**src/rtl/scan_mux_pkg.sv**
```systemverilog
// Shared types and constants for the scan multiplexer.
// Latency: n/a (no logic).
// Backpressure: n/a.
package scan_mux_pkg;

    typedef enum logic {
        MANUAL = 1'b0,
        AUTO   = 1'b1
    } scan_state_t;

    // Ceiling log2 of n (0 for n <= 1); constant-evaluable.
    function automatic int clog2(input int n);
        int w;
        w = 0;
        for (int i = 0; i < 31; i++) begin
            if ((1 << i) < n) begin
                w = i + 1;
            end
        end
        return w;
    endfunction

    // Index width for an n-entry range; never narrower than one bit.
    function automatic int sel_width(input int n);
        int w;
        w = clog2(n);
        return (w < 1) ? 1 : w;
    endfunction

endpackage

```
**src/rtl/scan_mux_key_edge.sv**
```systemverilog
// Push-button front end: two-flop synchroniser plus falling-edge press pulse.
// Latency: pin fall to press pulse = 2 cycles; pulse is combinational from the flops, 1 cycle wide.
// Backpressure: none; the key is sampled every cycle and a held key yields one pulse.
//
// Ports:
//   clk    - clock
//   rst    - synchronous active-high reset
//   key_n  - raw active-low key pin, asynchronous to clk
//   press  - one-cycle pulse per synchronised falling edge
module key_edge (
    input  logic clk,
    input  logic rst,
    input  logic key_n,
    output logic press
);

    logic sync1;
    logic sync2;
    logic prev;
    // fill1/fill2 mark that sync2 holds a real pin sample rather than the
    // reset value; armed is only set once a genuine "released" level is seen,
    // so a key held down across reset cannot look like a fresh press.
    logic fill1;
    logic fill2;
    logic armed;

    always_ff @(posedge clk) begin
        if (rst) begin
            sync1 <= 1'b1;
            sync2 <= 1'b1;
            prev  <= 1'b1;
            fill1 <= 1'b0;
            fill2 <= 1'b0;
            armed <= 1'b0;
        end else begin
            sync1 <= key_n;
            sync2 <= sync1;
            prev  <= sync2;
            fill1 <= 1'b1;
            fill2 <= fill1;
            armed <= armed | (fill2 & sync2);
        end
    end

    assign press = armed & prev & ~sync2;

endmodule

```
**src/rtl/scan_mux.sv**
```systemverilog
// Channel multiplexer with manual key stepping, timed auto-scan and direct load.
// Latency: sel to f and din to f = 1 cycle; key pin fall to sel = 3 cycles, to f = 4 cycles.
// Backpressure: none; every input is sampled each cycle, outputs are always valid.
//
// Ports:
//   clk, rst    - clock, synchronous active-high reset
//   din         - CHANNELS packed channels, channel i at [i*WIDTH +: WIDTH]
//   key_next_n  - active-low async key, steps the selection in MANUAL
//   key_mode_n  - active-low async key, toggles MANUAL/AUTO
//   load/sel_in - synchronous direct selection load (ignored if out of range)
//   f           - registered data of the selected channel
//   sel/disp    - current channel index, and the same zero-extended to 4 bits
//   auto_on     - high while auto-scanning
module scan_mux
    import scan_mux_pkg::*;
#(
    parameter  int WIDTH    = 4,
    parameter  int CHANNELS = 4,
    parameter  int SCAN_DIV = 50_000_000,
    localparam int SELW     = sel_width(CHANNELS)
) (
    input  logic                      clk,
    input  logic                      rst,
    input  logic [CHANNELS*WIDTH-1:0] din,
    input  logic                      key_next_n,
    input  logic                      key_mode_n,
    input  logic                      load,
    input  logic [SELW-1:0]           sel_in,
    output logic [WIDTH-1:0]          f,
    output logic [SELW-1:0]           sel,
    output logic [3:0]                disp,
    output logic                      auto_on
);

    localparam int              PW         = sel_width(SCAN_DIV);
    localparam logic [SELW:0]   CH_LIM     = (SELW+1)'(CHANNELS);
    localparam logic [SELW-1:0] SEL_LAST   = SELW'(CHANNELS - 1);
    localparam logic [PW-1:0]   PRESC_LAST = PW'(SCAN_DIV - 1);

    logic next_press;
    logic mode_press;

    key_edge u_key_next (
        .clk   (clk),
        .rst   (rst),
        .key_n (key_next_n),
        .press (next_press)
    );

    key_edge u_key_mode (
        .clk   (clk),
        .rst   (rst),
        .key_n (key_mode_n),
        .press (mode_press)
    );

    scan_state_t     state;
    scan_state_t     state_d;
    logic [SELW-1:0] sel_q;
    logic [SELW-1:0] sel_d;
    logic [SELW-1:0] sel_inc;
    logic [PW-1:0]   presc;
    logic [PW-1:0]   presc_d;
    logic            load_ok;

    // Out-of-range loads are dropped entirely, so they also leave the
    // lower-priority mode/advance logic free to act in that cycle.
    assign load_ok = load && ({1'b0, sel_in} < CH_LIM);

    // Compare with >= so a non-power-of-two channel count still wraps cleanly.
    assign sel_inc = (sel_q >= SEL_LAST) ? '0 : sel_q + 1'b1;

    always_ff @(posedge clk) begin
        if (rst) begin
            state <= MANUAL;
            sel_q <= '0;
            presc <= '0;
            f     <= '0;
        end else begin
            state <= state_d;
            sel_q <= sel_d;
            presc <= presc_d;
            f     <= din[int'(sel_q)*WIDTH +: WIDTH];
        end
    end

    // Priority: valid load, then mode toggle, then the per-state advance.
    always_comb begin
        state_d = state;
        sel_d   = sel_q;
        presc_d = presc;
        if (load_ok) begin
            sel_d   = sel_in;
            presc_d = '0;
        end else if (mode_press) begin
            state_d = (state == AUTO) ? MANUAL : AUTO;
            presc_d = '0;
        end else begin
            case (state)
                MANUAL: begin
                    presc_d = '0;
                    if (next_press) begin
                        sel_d = sel_inc;
                    end
                end
                AUTO: begin
                    if (presc >= PRESC_LAST) begin
                        presc_d = '0;
                        sel_d   = sel_inc;
                    end else begin
                        presc_d = presc + 1'b1;
                    end
                end
                default: begin
                    state_d = MANUAL;
                    presc_d = '0;
                end
            endcase
        end
    end

    assign sel     = sel_q;
    assign disp    = 4'(sel_q);
    assign auto_on = (state == AUTO);

endmodule

```
**config.mk**
```make
export PLATFORM = asap7
export DESIGN_NAME = scan_mux
export DESIGN_NICKNAME = d
export VERILOG_FILES = /design/src/rtl/scan_mux_pkg.sv /design/src/rtl/scan_mux_key_edge.sv /design/src/rtl/scan_mux.sv
export SDC_FILE = /design/constraint.sdc
export NUM_CORES = 1
export LEC_CHECK = 0
export BUFFER_PORTS_ARGS = -buffer_cell BUFx2_ASAP7_75t_R
export CORE_ASPECT_RATIO = 0.6
export CORE_UTILIZATION = 38
export CORNER = TC
export CTS_BUF_LIST = BUFx4_ASAP7_75t_R BUFx8_ASAP7_75t_R BUFx16f_ASAP7_75t_R
export CTS_CLUSTER_DIAMETER = 8
export CTS_CLUSTER_SIZE = 12
export DETAILED_ROUTE_END_ITERATION = 8
export GPL_TIMING_DRIVEN = 0
export REMOVE_ABC_BUFFERS = 1
export SLEW_MARGIN = 20
export SYNTH_ARGS = -nofsm -noshare
export SYNTH_HDL_FRONTEND = slang
export SYNTH_SLANG_ARGS = --single-unit
```
**constraint.sdc**
```tcl
# times in ps, capacitances in fF
create_clock -name clk -period 369 [get_ports clk]
set_clock_uncertainty 20 [all_clocks]
set_input_delay 18.45 -clock clk [delete_from_list [all_inputs] [get_ports clk]]
set_output_delay 18.45 -clock clk [all_outputs]
set_load 2 [all_outputs]
```
After elaboration in Yosys (flattened, before gate mapping)

Cells that the tools add are included.

Reduce and logical (&&, ||, !) cells: 3
Eq/ne operators: 3
Mux-type cells: 10
Bitwise logic cells: 12
Shift operators: 1
Add/sub/neg operators: 2
Order comparisons: 2

Operators by type and width:

| operator              | count |
|---|---|
| $pmux 26 s2           | 1 |
| $add 26x1->26 const B | 1 |
| $ge 26x26->1 const B  | 1 |
| $mux 26               | 1 |
| $shiftx 16x5->4       | 1 |
| $mux 2                | 5 |
| $and 1x1->1           | 6 |
| $not 1->1             | 4 |
| $pmux 2 s2            | 1 |
| $ne 3x2->1 const B    | 1 |
| $ne 3x3->1 const B    | 1 |
| $reduce_and 3->1      | 1 |
| $reduce_or 3->1       | 1 |
| $add 2x1->2 const B   | 1 |
| $ge 2x2->1 const B    | 1 |
| $mux 1                | 2 |
| $ne 2x2->1 const B    | 1 |
| $or 1x1->1            | 2 |
| $reduce_and 2->1      | 1 |

Register bits: 43
Output and inout port bits: 11
Bits of input ports: 23
Word-level logic and storage cells: 47

Logic depth before layout (Yosys ltp)

Gate-level depths: netlist of run 1.

Word-level depth: 6
Depth in mapped cells: 6
Mapped depth without buffers: 5

Modules after synthesis

From an unflattened synthesis of run 1, not the netlist that was laid out.

Cell total of the unflattened synthesis: 219
Area total of the unflattened synthesis: 29.335 um^2

By module, submodules not included:

| module   | seq. area each (um^2) | cells each | area each (um^2) | instances |
|---|---|---|---|---|
| scan_mux | 9.623                 | 187        | 23.882           | 1 |
| key_edge | 1.750                 | 16         | 2.726            | 2 |

Least setup slack after synthesis of run 1

No wires, ideal clock.

Kind: register to register
From: reg presc[7]
To: reg presc[17]
Clock period less this slack: 312.0 ps
Cell stages (with the launch flop): 7
Arrival time: 271.8 ps
Setup time: 20.2 ps
Path buffers: 1
Data required time: 328.8 ps
Slack: 57.0 ps
Cells stage by stage: DFFHQNx1 -> OR5x1 -> OR4x1 -> BUFx6f -> OR3x1 -> NAND2x1 -> AND3x2

Longest elaborated chain between the ends: 3
Elaborated cells on any way between the ends: 4
Classes of those cells: add/sub (1); order compare (1); mux (2)

RTL lines:

| element                                       | line                             | text |
|---|---|---|
| start, declared                               | scan_mux.sv:62                   | `logic [PW-1:0] presc;` |
| start signal, assigned                        | scan_mux.sv:82                   | `presc <= presc_d;` |
| $add 26x1->26 or $ge 26x26->1 (tied branches) | scan_mux.sv:111, scan_mux.sv:107 |  |
| $mux 26 (*)                                   | scan_mux.sv:107                  | `if (presc >= PRESC_LAST) begin` |
| $pmux 26 s2 (*)                               | scan_mux.sv:99                   | `case (state)` |

Every way passes the cells marked *; elsewhere a longest branch is shown, timed or not.
A chain may end at the register's enable or synchronous reset.

Worst setup path in the final report of run 1

From: reg presc[7]
To: reg presc[19]

Same word-level chain as after synthesis.

==> results.md, run 1 <==
- The run finished with clean final reports.
- The starting density of the core is between 30% and 40%.
- The tool flagged a number of max-cap violations equal to 0.
- Of the total synthesized cell area, the portion taken by AND, OR, NAND and NOR gates is between 30% and 40%.
- After synthesis the cells add up to 28.30 sq um.
- The startpoint-to-endpoint class of the critical path is register to register.
- Global routing used under 10% of the available tracks.
- The top-area cell type share of the netlist area is approximately 44%.
- Among the stages of the critical path, the cell type that occurs most often is OR4x1_ASAP7_75t_R.
- STA classifies the critical path startpoint as a register.
- The first global-routing pass estimated between 700 and 800 um of wire.
- The max-slew violation count is 0.
- The pre-antenna-repair detailed-routing pass consisted of 3 iterations.
- Entering global routing, the biggest net connects 27 pins.
- The cell with the biggest individual delay on the critical path is OR4x1_ASAP7_75t_R.
- The power density relative to cell area is between 7000 and 8000 mW/mm^2.
- In the routed design, unresolved DRC markers number 0.
- The Yosys warning count is 1.
- Traced cell by cell, the critical path runs through OR5x1 -> OR4x1 -> OR4x1 -> OAI21x1 -> AND3x1.
- The largest family of logic cells by synthesized area is simple AND/OR/NAND/NOR gates.
- Setup repair after global routing left no endpoint under its margin.
- The congestion estimate from routability-driven global placement came to approximately 0.50.
- The maximum buffer depth of the clock tree is 2.
- Ranked by flip-flop count, first place goes to presc.
- The post-route antenna net violation count is 0.
- The average via count per standard cell is 6.033.
- At the worst endpoint, the required time is approximately 390 ps.
- The number of CTS-inserted buffers is 5.
- The height of the chip is roughly 8.7 um.
- The final route contains between 1500 and 2000 vias.
- The die outline area is between 100 and 150 sq um.
- The count of endpoints failing setup in the final report is 0.
- Based on the critical path, the design can be clocked at up to 2876 MHz.
- The number of standard-cell rows in the floorplan is 24.
- The number of distinct library cells after synthesis is 26.
- The total of buffers placed on input and output ports is 31.
- The layout filler cell count is around 360.
- In this run the cell area measured after placement is around 31 sq um.
- In this run, the number of DRC markers left after iteration 0 of detailed routing was 28.
- After detailed routing, the average wire length per cell comes to 1.510 um.
- The final critical-path required period is around 350 ps.
- The estimated wirelength of the detail-placed design is ~320 um.
- CTS built an H-tree with a depth of 2.
- Global routing finished with a remaining overflow of 0.
- The number of hold violations in the final report is 0.
- The width of the die is 13.14 um.
- Synthesis produced a netlist whose cell count is about 210.
- The clock reaches the later pin of the worst-skew pair after ~57 ps.
- The antenna diode count is 0.
- The area of the multi-input gates is between 10 and 15 sq um.
- The share of post-route cells with drive strength above 1 is between 40% and 50%.
- Summing all flip-flop and latch instances after layout gives about 13 sq um.
- The leakage power figure is 0.02864 uW.
- The register with the most flip-flops in the layout has 26 of them.
- Ranked by total cell area, the synthesized netlist is headed by DFFHQNx1_ASAP7_75t_R (44%), AND2x2_ASAP7_75t_R (5.9%), AND3x1_ASAP7_75t_R (5.6%).
- The fraction of the cycle the final worst path needs is a little over nine tenths.
- The growth of design area from synthesis to finish is 16.33%.
- In the final timing run, aggregate negative setup slack is 0 ps.
- The arrival time at the worst endpoint is between 300 and 400 ps.
- After routing the design area is around 33 sq um.
- After synthesis, the mean cell area works out to between 0.1 and 0.15 sq um.
- The synthesized netlist devotes 0% of its cell area to adder and majority cells.
- The worst hold margin is roughly 4.7 ps.
- In this run the worst hold path is classified as input pin to register.
- The sort of element at the end of the critical path is a register.
- Sequential elements use 44.31% of the synthesized area.
- The synthesized netlist devotes around 14% of its cell area to compound gates.
- The maximum single-stage delay on the critical path is about 76 ps.
- The biggest area consumer among synthesized cells is DFFHQNx1_ASAP7_75t_R.
- For this run, the post-layout net count is approximately 280.
- For this design, the sink count on the clock tree is between 40 and 50.
- The relative slew slack is between 60% and 70%.
- Clock tree synthesis selected as its root buffer the cell BUFx4_ASAP7_75t_R.
- The TritonCTS clock tree is done.
- In this run the post-CTS setup repair buffer count came out at 0.
- The post-synthesis sequential element count is 43.
- Of the total synthesized cell area, the portion taken by XOR and XNOR cells is roughly 3.5%.
- Clock-pin slew was measured on the worst setup and hold paths at between 20 and 25 ps.
- The top-level port count is 34.
- The core region is roughly 72 sq um.
- The number of global-route vias before repair was between 1500 and 2000.
- Gates resized during post-CTS repair numbered 0.
- The total detailed-routing wirelength is approximately 460 um.
- For the pin with the worst max-slew slack, the measured transition is between 90 and 100 ps.
- Along the worst path, the maximum fanout reaches 13.
- The highest ir drop seen on vdd is slightly below 3 mV.
layer usage:
layer | global-route usage [%] | vias to the layer above | share of wire (%) | wire (um)
M3 | 8.703 | 73 | 41 | 186
M6 | 0 | 0 | 0 | 0
M1 | - | 799 | - | -
M5 | 2.634 | 0 | 6.1 | 28
M2 | 12.39 | 914 | 47 | 215
M7 | 0 | - | 0 | 0
M4 | 2.320 | 36 | 5.5 | 25
where the power goes:
part	switching, uW	internal [uW]	total, uW
logic	10.7	16.4	27.1
clock network	44.5	35.4	79.9
registers	2.47	141	143
total	57.6	193	250
cell families (layout without fill, tap and decap cells):
family,after synthesis,in the layout
flip-flops,43,43
buffers and inverters,25,67
AND/OR/NAND/NOR,101,101
AO/OA/AOI/OAI,35,35
XOR/XNOR,6,6
other,1,2
layout make-up:
type	count	area share (%)
clock inverter	2	0.3986
timing repair buffer	46	10.19
inverter	13	1.727
clock buffer	6	2.081
tap	48	4.252
tie	2	0.2657
sequential	43	38.09
multi-input combinational	142	43.00
critical path: cells and delay by family (launching register included):
family,cells,cell delay [ps]
flops,1,76
simple gates,4,221
compound gates,1,17
per-stage QoR:
step	util, %	std cells	power [uW]	setup slack [ps]
finish	45.89	302	250.1	21.30
global route	45.89	302	257.7	9.716
CTS	45.89	302	252.2	21.18
detailed placement	43.23	279	173.5	19.93
global placement	43.23	279	173.5	21.68
floorplan	-	200	165.1	39.76
Yosys cell counts:
| library cell | number |
|---|---|
| XNOR2x1_ASAP7_75t_R | 2 |
| XOR2x2_ASAP7_75t_R | 3 |
| AND3x1_ASAP7_75t_R | 18 |
| BUFx2_ASAP7_75t_R | 8 |
| AND3x2_ASAP7_75t_R | 4 |
| DFFHQNx1_ASAP7_75t_R | 43 |
| TIELOx1_ASAP7_75t_R | 1 |
| INVx1_ASAP7_75t_R | 13 |
| NOR3x1_ASAP7_75t_R | 1 |
| OR5x1_ASAP7_75t_R | 4 |
| AO21x1_ASAP7_75t_R | 9 |
| OA21x2_ASAP7_75t_R | 7 |
| AND2x2_ASAP7_75t_R | 19 |
| BUFx6f_ASAP7_75t_R | 1 |
| OR4x1_ASAP7_75t_R | 11 |
| OA31x2_ASAP7_75t_R | 2 |
| OA211x2_ASAP7_75t_R | 8 |
| AOI21x1_ASAP7_75t_R | 1 |
| NOR2x1_ASAP7_75t_R | 6 |
| OR3x1_ASAP7_75t_R | 11 |
| OR2x2_ASAP7_75t_R | 10 |
| OAI21x1_ASAP7_75t_R | 7 |
| NAND2x1_ASAP7_75t_R | 17 |
| XNOR2x2_ASAP7_75t_R | 1 |
| BUFx3_ASAP7_75t_R | 3 |
| AO32x1_ASAP7_75t_R | 1 |
cells in the final DEF (no fill, tap or decap), drive strengths merged:
cell type / instances
OR5: 4
TIELO: 2
NOR2: 6
XOR2: 3
INV: 15
AND3: 22
AO32: 1
DFFHQN: 43
AO21: 9
AOI21: 1
OR3: 11
OAI21: 7
OA211: 8
OR2: 10
OA21: 7
NAND2: 17
AND2: 19
NOR3: 1
BUF: 52
XNOR2: 3
OA31: 2
OR4: 11
final timing paths:
path / to / start / cells past startpoint / slack (ps)
worst max-delay path: presc[19] / presc[7] / 5 / 21
worst min register to register: u_key_next.sync2 / u_key_next.sync1 / 1 / 25
worst max register to register: presc[19] / presc[7] / 5 / 21
worst min-delay path: f[1] / din[1] / 4 / 5
what timing repair did:
item | CTS | global route
hold endpoints to repair | 11 | 0
endpoints found under the setup margin | 0 | 0
hold buffers | 15 | 0
Note: power is estimated with default switching activity, not from simulation.
==> run 2: changes to the inputs <==
CTS_BUF_LIST = BUFx8_ASAP7_75t_R   (was BUFx4_ASAP7_75t_R BUFx8_ASAP7_75t_R BUFx16f_ASAP7_75t_R)
RECOVER_POWER = 25   (was default)
==> run 2 against run 1 <==
  * Fmax up 0.51%
  * Register-to-register slack gained 2 ps
  * Final cell count fell by 0.99%
  * Total power up 9.5%
  * Global-route usage hardly changed
  * Flip-flop and latch count stayed put
  * Sequential power about the same
  * Core utilization up 0.20 points
  * Critical path depth unchanged
  * Critical endpoint unchanged
  * Largest cell class unchanged
  * Largest power group unchanged
==> results.md, run 2 (synthesized netlist as in run 1, its figures left out) <==
- Summed over all layers, the routed wires come to 452 um.
- The standard cell area after detailed placement is 31.01 sq um.
- VDD sags by at most approximately 3.2 mV.
- The HPWL after detailed placement is between 300 and 400 um.
- The combinational cell fraction of total power is ~9.7%.
- The total global routing overflow is 0.
- Summed over all failing endpoints, the final setup total negative slack is 0 ps.
- The fraction of the cycle the final worst path needs is about 94%.
- The worst setup path is launched from a register.
- The filler cells instantiated in the layout total between 300 and 400.
- The die outline area is between 100 and 150 sq um.
- In the final layout, the share of cells above drive strength 1 is 41.83%.
- The total internal power is roughly 210 uW.
- Dividing the detail-routed wire length by the instance count gives approximately 1.5 um.
- The average via count per standard cell is 6.023.
- More flip-flops sit in one register than any other, and that register is presc.
- Per report_power, the sequential group accounts for between 50% and 60% of the total.
- The number of gates resized after cts is 0.
- For this block, the via count after detailed routing is about 1800.
- The total of hold buffers inserted after clock tree synthesis is 12.
- The number of global-route vias before repair is between 1500 and 2000.
- The number of CTS-inserted buffers is 5.
- For this run, the total global-route usage over all layers was measured as between 5 and 6%.
- The fraction of power spent switching nets is a little over a fifth.
- The library cells used most frequently in the layout, excluding fill and tap cells, are DFFHQNx1_ASAP7_75t_R (43), BUFx2_ASAP7_75t_R (43), AND2x2_ASAP7_75t_R (19).
- The tree is rooted in a BUFx8_ASAP7_75t_R.
- The startpoint-to-endpoint class of the critical path is register to register.
- The register with the most flip-flops in the layout has 26 of them.
- Measured along the x axis, the die boundary spans 13.14 um.
- The highest net fanout along the worst path is 13.
- Measured in cells, the most critical reg-to-reg path has a length of 5.
- TritonCTS built the clock tree.
- The count of H-tree levels built during CTS is 2.
- For hold timing, the worst endpoint is u_key_next.fill2.
- The flow ran to the end, and the final reports show no timing, DRC or antenna violations.
- The data required time of the critical path is about 390 ps.
- The number of sinks on the clock net is 43.
- For this run, the detailed router's first-pass iteration total came to 3.
- Compared with the post-synthesis result, the final layout area differs by 16.85%.
- Entering global routing, the biggest net connects 27 pins.
- The net switching power is about 60 uW.
- After routing the design area is around 33 sq um.
- Setup violations remaining at the end of the flow were counted as 0.
- Headroom to the max-slew limit came out at between 60% and 70%.
- Static timing analysis puts the maximum clock frequency at 2891 MHz.
- Max-cap violations in this run came to 0.
- The repair_antennas step left the layout with diodes totalling 0.
- Along the worst hold path, the cell count comes to 4.
- The total of buffers placed on input and output ports is 31.
- The max-slew violation count is 0.
- The final critical-path required period is about 350 ps.
- The pre-CTS worst setup slack is 19.93 ps.
- In this run the deepest clock path goes through 2 buffers.
- The share of total power dissipated in the clock network is around 38%.
- The number of standard-cell rows in the floorplan is 24.
- The number of setup buffers added after CTS is 0.
- The class of the tightest hold or removal check is input pin to register.
- In this run the critical register-to-register path is captured at presc[19].
- From bottom edge to top edge, the die measures 8.684 um.
- At the end of the flow, the number of nets in the layout was approximately 270.
- STA classifies the critical path endpoint as a register.
- The worst hold path begins at rst.
- After detailed routing, the number of remaining DRC violations is 0.
- At the later pin of the worst-skew pair, clock insertion delay measures 49 ps.
- The clock input transition at the sequential cells of the worst setup and hold paths is about 17 ps.
- For this configuration, the core starts out at a cell density of 39.45%.
- The number of hold violations in the final report came to 0.
- Power spread over the standard cell area amounts to between 8000 and 9000 mW/mm^2.
- The detail route stage leaves a number of antenna-violating nets equal to 0.
- The first-pass GRT wire length is ~780 um.
- The leakage power figure is between 0.02 and 0.03 uW.
- The worst hold margin is roughly 4.6 ps.
- The top-level port count is 34.
- For this block, the initial DRC count from the detailed router was 19.
- The area of the placeable core is between 70 and 80 sq um.
- Once routing completed, OpenROAD measured the worst setup slack at 23.06 ps.
- Routability-driven placement finished with a final weighted congestion of around 0.50.
- The slew at the pin closest to its max-slew limit is between 90 and 100 ps.
- For the worst setup path, the data arrival time is about 360 ps.
- The beginning of the worst register-to-register path is presc[7].
- The register-to-register path setup slack is 23 ps.
- Setup repair after global routing left no endpoint under its margin.
-- run 2: layout make-up --
type                            instances  area [sq um]  area share (%)
Clock buffer                            6         1.050           3.175
Multi-Input combinational cell        142         14.16           42.81
Tap cell                               48         1.400           4.233
Clock inverter                          2        0.1312          0.3968
Tie cell                                2       0.08748          0.2646
Timing Repair Buffer                   43         3.135           9.480
Sequential cell                        43         12.54           37.92
Inverter                               13        0.5686           1.720
-- run 2: worst max-delay path by stage --
stage | start | to | slack, ps | depth (start not counted)
after floorplan | presc[7] | presc[19] | 40 | 5
after CTS | presc[7] | presc[19] | 23 | 5
after detailed placement | presc[7] | presc[19] | 20 | 5
after global placement | presc[7] | presc[19] | 22 | 5
after global routing | presc[7] | presc[19] | 12 | 5
final | presc[7] | presc[19] | 23 | 5
-- run 2: power by group through the flow --
stage | registers (uW) | clock network (uW) | logic, uW
after global placement | 149 | 0 | 24.5
after CTS | 144 | 106 | 26.6
after floorplan | 149 | 0 | 16.5
after detailed placement | 149 | 0 | 24.5
after global routing | 144 | 109 | 27.9
final | 144 | 103 | 26.5
-- run 2: worst max-delay path, cell delays in order, from the launching register on --
cell	delay, ps
DFFHQNx1_ASAP7_75t_R	74
OR5x1_ASAP7_75t_R	57
OR4x1_ASAP7_75t_R	77
OR4x1_ASAP7_75t_R	61
OAI21x1_ASAP7_75t_R	17
AND3x1_ASAP7_75t_R	26
-- run 2: metrics by stage --
| stage | utilization, % | power, uW | std cells |
|---|---|---|---|
| after floorplan | - | 165.1 | 200 |
| after global placement | 43.23 | 173.5 | 279 |
| after detailed placement | 43.23 | 173.5 | 279 |
| after CTS | 46.10 | 276.5 | 299 |
| after global routing | 46.10 | 281.6 | 299 |
| final | 46.10 | 273.9 | 299 |
-- run 2: layer usage --
| layer | up-vias | wire length (um) | GRT usage, % |
|---|---|---|---|
| M2 | 903 | 214 | 12.39 |
| M3 | 71 | 183 | 8.568 |
| M4 | 34 | 26 | 2.218 |
| M1 | 793 | - | - |
| M7 | - | 0 | 0 |
| M5 | 0 | 28 | 2.670 |
| M6 | 0 | 0 | 0 |
==> run 3: changes to the inputs <==
ABC_AREA = 1   (was default)
==> run 3 against run 2 <==
  * Sequential power hardly changed
  * Critical path type unchanged
  * Via count is 9.6% higher
  * Non-clock buffer count is 5 higher
  * Flip-flop and latch count stayed put
  * Largest cell class unchanged
  * Worst hold slack worse by 0.73 ps
  * Final cell count is 18% higher
  * Die area is 15% higher
  * Sequential share of layout area is 5.5 points lower
  * Worst setup slack better by 26 ps
==> results.md, run 3 <==
- The flow ran to the end, and the final reports show no timing, DRC or antenna violations.
- The worst register-to-register path begins at presc[18].
- STA puts the critical path data required time at roughly 390 ps.
- The analysis attributes to cell leakage a power of 0.03399 uW.
- The M2 wire length is about 240 um.
- The highest metal layer carrying signal wires in the routed design is M5.
- The clock input transition at the sequential cells of the worst setup and hold paths is around 18 ps.
- The die outline area is ~130 sq um.
- The number of sinks on the clock net is 43.
- The total global routing overflow is 0.
- Yosys attributes the largest share of cell area to DFFHQNx1_ASAP7_75t_R (37%), OA21x2_ASAP7_75t_R (7.0%), NAND2x1_ASAP7_75t_R (6.5%).
- In this design, the stage delay of the slowest critical-path cell is 69 ps.
- The post-synthesis sequential element count is 43.
- The max-slew violation count is 0.
- In the synthesized netlist, the number of instances is approximately 250.
- The start point of the critical path is presc[18].
- The width of the die is around 14 um.
- The number of gates resized after cts is 0.
- The final critical-path required period is 319.8 ps.
- From synthesis to final layout, the design area changed by 15.46%.
- The biggest area consumer among synthesized cells is DFFHQNx1_ASAP7_75t_R.
- The worst hold margin is 3.827 ps.
- The final cell count without fillers is 353.
- The number of standard-cell rows in the floorplan is 26.
- The amount of wire on M4 after detailed routing is approximately 32 um.
- Of the cells placed in the final design, the portion with a size suffix greater than 1 is between 40% and 50%.
- The count of H-tree levels built during CTS is 2.
- The highest net fanout along the worst path is 19.
- The routed via count is approximately 2000.
- The setup slack after layout is about 49 ps.
- In the synthesized netlist, the cells that appear most often are DFFHQNx1_ASAP7_75t_R (43), INVx1_ASAP7_75t_R (32), NAND2x1_ASAP7_75t_R (25), NOR2x1_ASAP7_75t_R (25), OA21x2_ASAP7_75t_R (23).
- The DRC violation count after routing is 0.
- The number of nets in the layout is ~320.
- The detailed-route wire length per cell is roughly 1.4 um.
- The pin count of the biggest net entering global routing is 20.
- The HPWL after detailed placement is 363.1 um.
- The number of distinct library cells after synthesis is 29.
- The area of all placed cells without fillers is 38.67 sq um.
- The antenna diode count is 0.
- The detailed-router iteration count before antenna repair is 2.
- The startpoint type of the worst setup path is a register.
- The first-pass GRT wire length is 827 um.
- The relative slew slack is 62.83%.
- The achievable frequency is approximately 3100 MHz.
- The flip-flop count of the largest register, all copies and words added is 26.
- In the post-synthesis netlist, the cell with the most instances is DFFHQNx1_ASAP7_75t_R.
- The largest register by flop count is presc.
- The number of CTS-inserted buffers is 5.
- The sequential element share of the synthesized area is between 30% and 40%.
- The combinational cell fraction of total power is between 10% and 20%.
- The number of hold violations in the final report is 0.
- The slowest stage of the critical path belongs to the cell DFFHQNx1_ASAP7_75t_R.
- The setup path with the least slack is of type register to register.
- The number of design-rule violations left by the first detailed-router iteration is 21.
- The Yosys warning count is 1.
- For the worst-skew pair, the clock arrives at the later sink with an insertion delay of 49 ps.
- The sum of negative setup slack is 0 ps.
- For the pin with the worst max-slew slack, the measured transition is approximately 120 ps.
- The most numerous cell type found on the critical path is NOR2x2_ASAP7_75t_R.
- The area of the placeable core is 84.53 sq um.
- A synthesized cell averages between 0.1 and 0.15 sq um.
- The standard cell area after detailed placement is roughly 36 sq um.
- Summing every instance area after synthesis gives about 33 sq um.
- The die is a little over 9 um tall.
- In this run the power density over the cells is ~7100 mW/mm^2.
- The global-route total usage across every layer is 5.001%.
- The clock share of power is around 36%.
- The maximum buffer depth of the clock tree is 2.
- The M3 layer wire length in the routed design is between 150 and 200 um.
- The top-level port count is 34.
- The highest ir drop seen on vdd is 1.941 mV.
- The min-delay analysis places its worst path in the category input pin to register.
- In the layout the commonest cells are BUFx2_ASAP7_75t_R (48), DFFHQNx1_ASAP7_75t_R (43), INVx1_ASAP7_75t_R (32).
- In this run the tool buffered the top-level ports with 31 buffer cells.
- The clock tree root driver cell is BUFx8_ASAP7_75t_R.
- In the synthesized netlist the async set-or-reset flop fraction comes to 0%.
- The number of buffers inserted to repair setup after CTS is 0.
- The total internal power is roughly 210 uW.
- The worst setup path is captured at a register.
- The pre-CTS worst setup slack is 42.95 ps.
- The arrival time at the worst endpoint is 336 ps.
- The starting density of the core is roughly two fifths.
- The count of nets left with antenna violations once routing finished came out at 0.
- The library cell used most frequently in the layout, excluding fill and tap cells, is BUFx2_ASAP7_75t_R.
- Walking the worst path, the cells encountered are INVx2 -> NOR2x1 -> NAND2x2 -> NOR2x2 -> NAND2x1 -> NOR2x2 -> NOR3x2 -> INVx4 -> AOI21x1.
- In this run switching power makes up between 20% and 30% of total power.
- The net switching power is around 65 uW.
- The number of global-route vias before repair is between 1500 and 2000.
- Setup repair after global routing left no endpoint under its margin.
- The total detailed-routing wirelength is 482 um.
- The final RePlAce weighted congestion is ~0.5.
- The number of placed instances, taps included is 328.
- The startpoint identified for the worst hold timing path is key_next_n.
- The max-cap violation count is 0.
- Among all flip-flop cells after synthesis, the most frequent one is DFFHQNx1_ASAP7_75t_R.
- Setup violations remaining at the end of the flow were counted as 0.
- Of the total power, registers draw 52.6%.
- The TritonCTS clock tree is done.
- Of the post-synthesis cell area, the dominant cell type holds between 30% and 40%.
- Using the TritonRoute via totals, the vias-per-cell ratio works out to roughly 5.6.
- The worst path uses approximately 87% of the clock period.
[run 3: what timing repair did]
action | in CTS | in global routing
hold endpoints to repair | 11 | 0
endpoints found under the setup margin | 0 | 0
hold buffers | 17 | 0
[run 3: power groups by stage]
stage	Sequential (uW)	Clock (uW)	Combinational [uW]
CTS	144	102	30.6
finish	144	99.8	30.4
global route	144	107	31.9
floorplan	149	0	18.3
global placement	149	0	26.7
detailed placement	149	0	26.9
[run 3: metal layers]
metal  GRT usage (%)  vias up
M1                 -      871
M2             12.46     1017
M3             7.888       61
M4             2.459       24
M5             1.999        0
M6                 0        0
M7                 0        -
[run 3: cells by family (layout without fill, tap and decap cells)]
group	after synthesis	after routing	synth area share, %
xor gates and xnor gates	14	14	6.791
buffers and inverters	46	92	7.923
and+or+nand+nor	108	108	34.35
AOI/OAI and AO/OA	42	42	13.37
DFF	43	43	37.44
other	1	2	0.1306
[run 3: worst paths after layout]
check / end / slack, ps / cells past startpoint
setup reg to reg: presc[25] / 49 / 9
hold / removal: u_key_next.sync1 / 4 / 4
setup / recovery: presc[25] / 49 / 9
hold reg to reg: u_key_mode.sync2 / 26 / 1
[run 3: per-stage QoR]
stage               util [%]  total power [uW]
floorplan                  -             167.1
global placement       42.96             175.8
detailed placement     42.96             176.0
CTS                    45.74             277.2
global route           45.74             283.0
finish                 45.74             274.5
[run 3: area by class of cell]
| cell class | instances | area [sq um] |
|---|---|---|
| Multi-Input combinational cell | 164 | 18.25 |
| Clock buffer | 5 | 0.8748 |
| Sequential cell | 43 | 12.54 |
| Clock inverter | 3 | 0.2333 |
| Inverter | 36 | 1.662 |
| Tap cell | 52 | 1.516 |
| Tie cell | 2 | 0.08748 |
| Fill cell | 421 | 45.87 |
| Timing Repair Buffer | 48 | 3.499 |
[run 3: worst max-delay path, delay by kind of cell (launching register included)]
family | cells | cell delay (ps)
simple gates | 6 | 140
compound gates | 1 | 19
buf+inv | 2 | 53
flops | 1 | 69
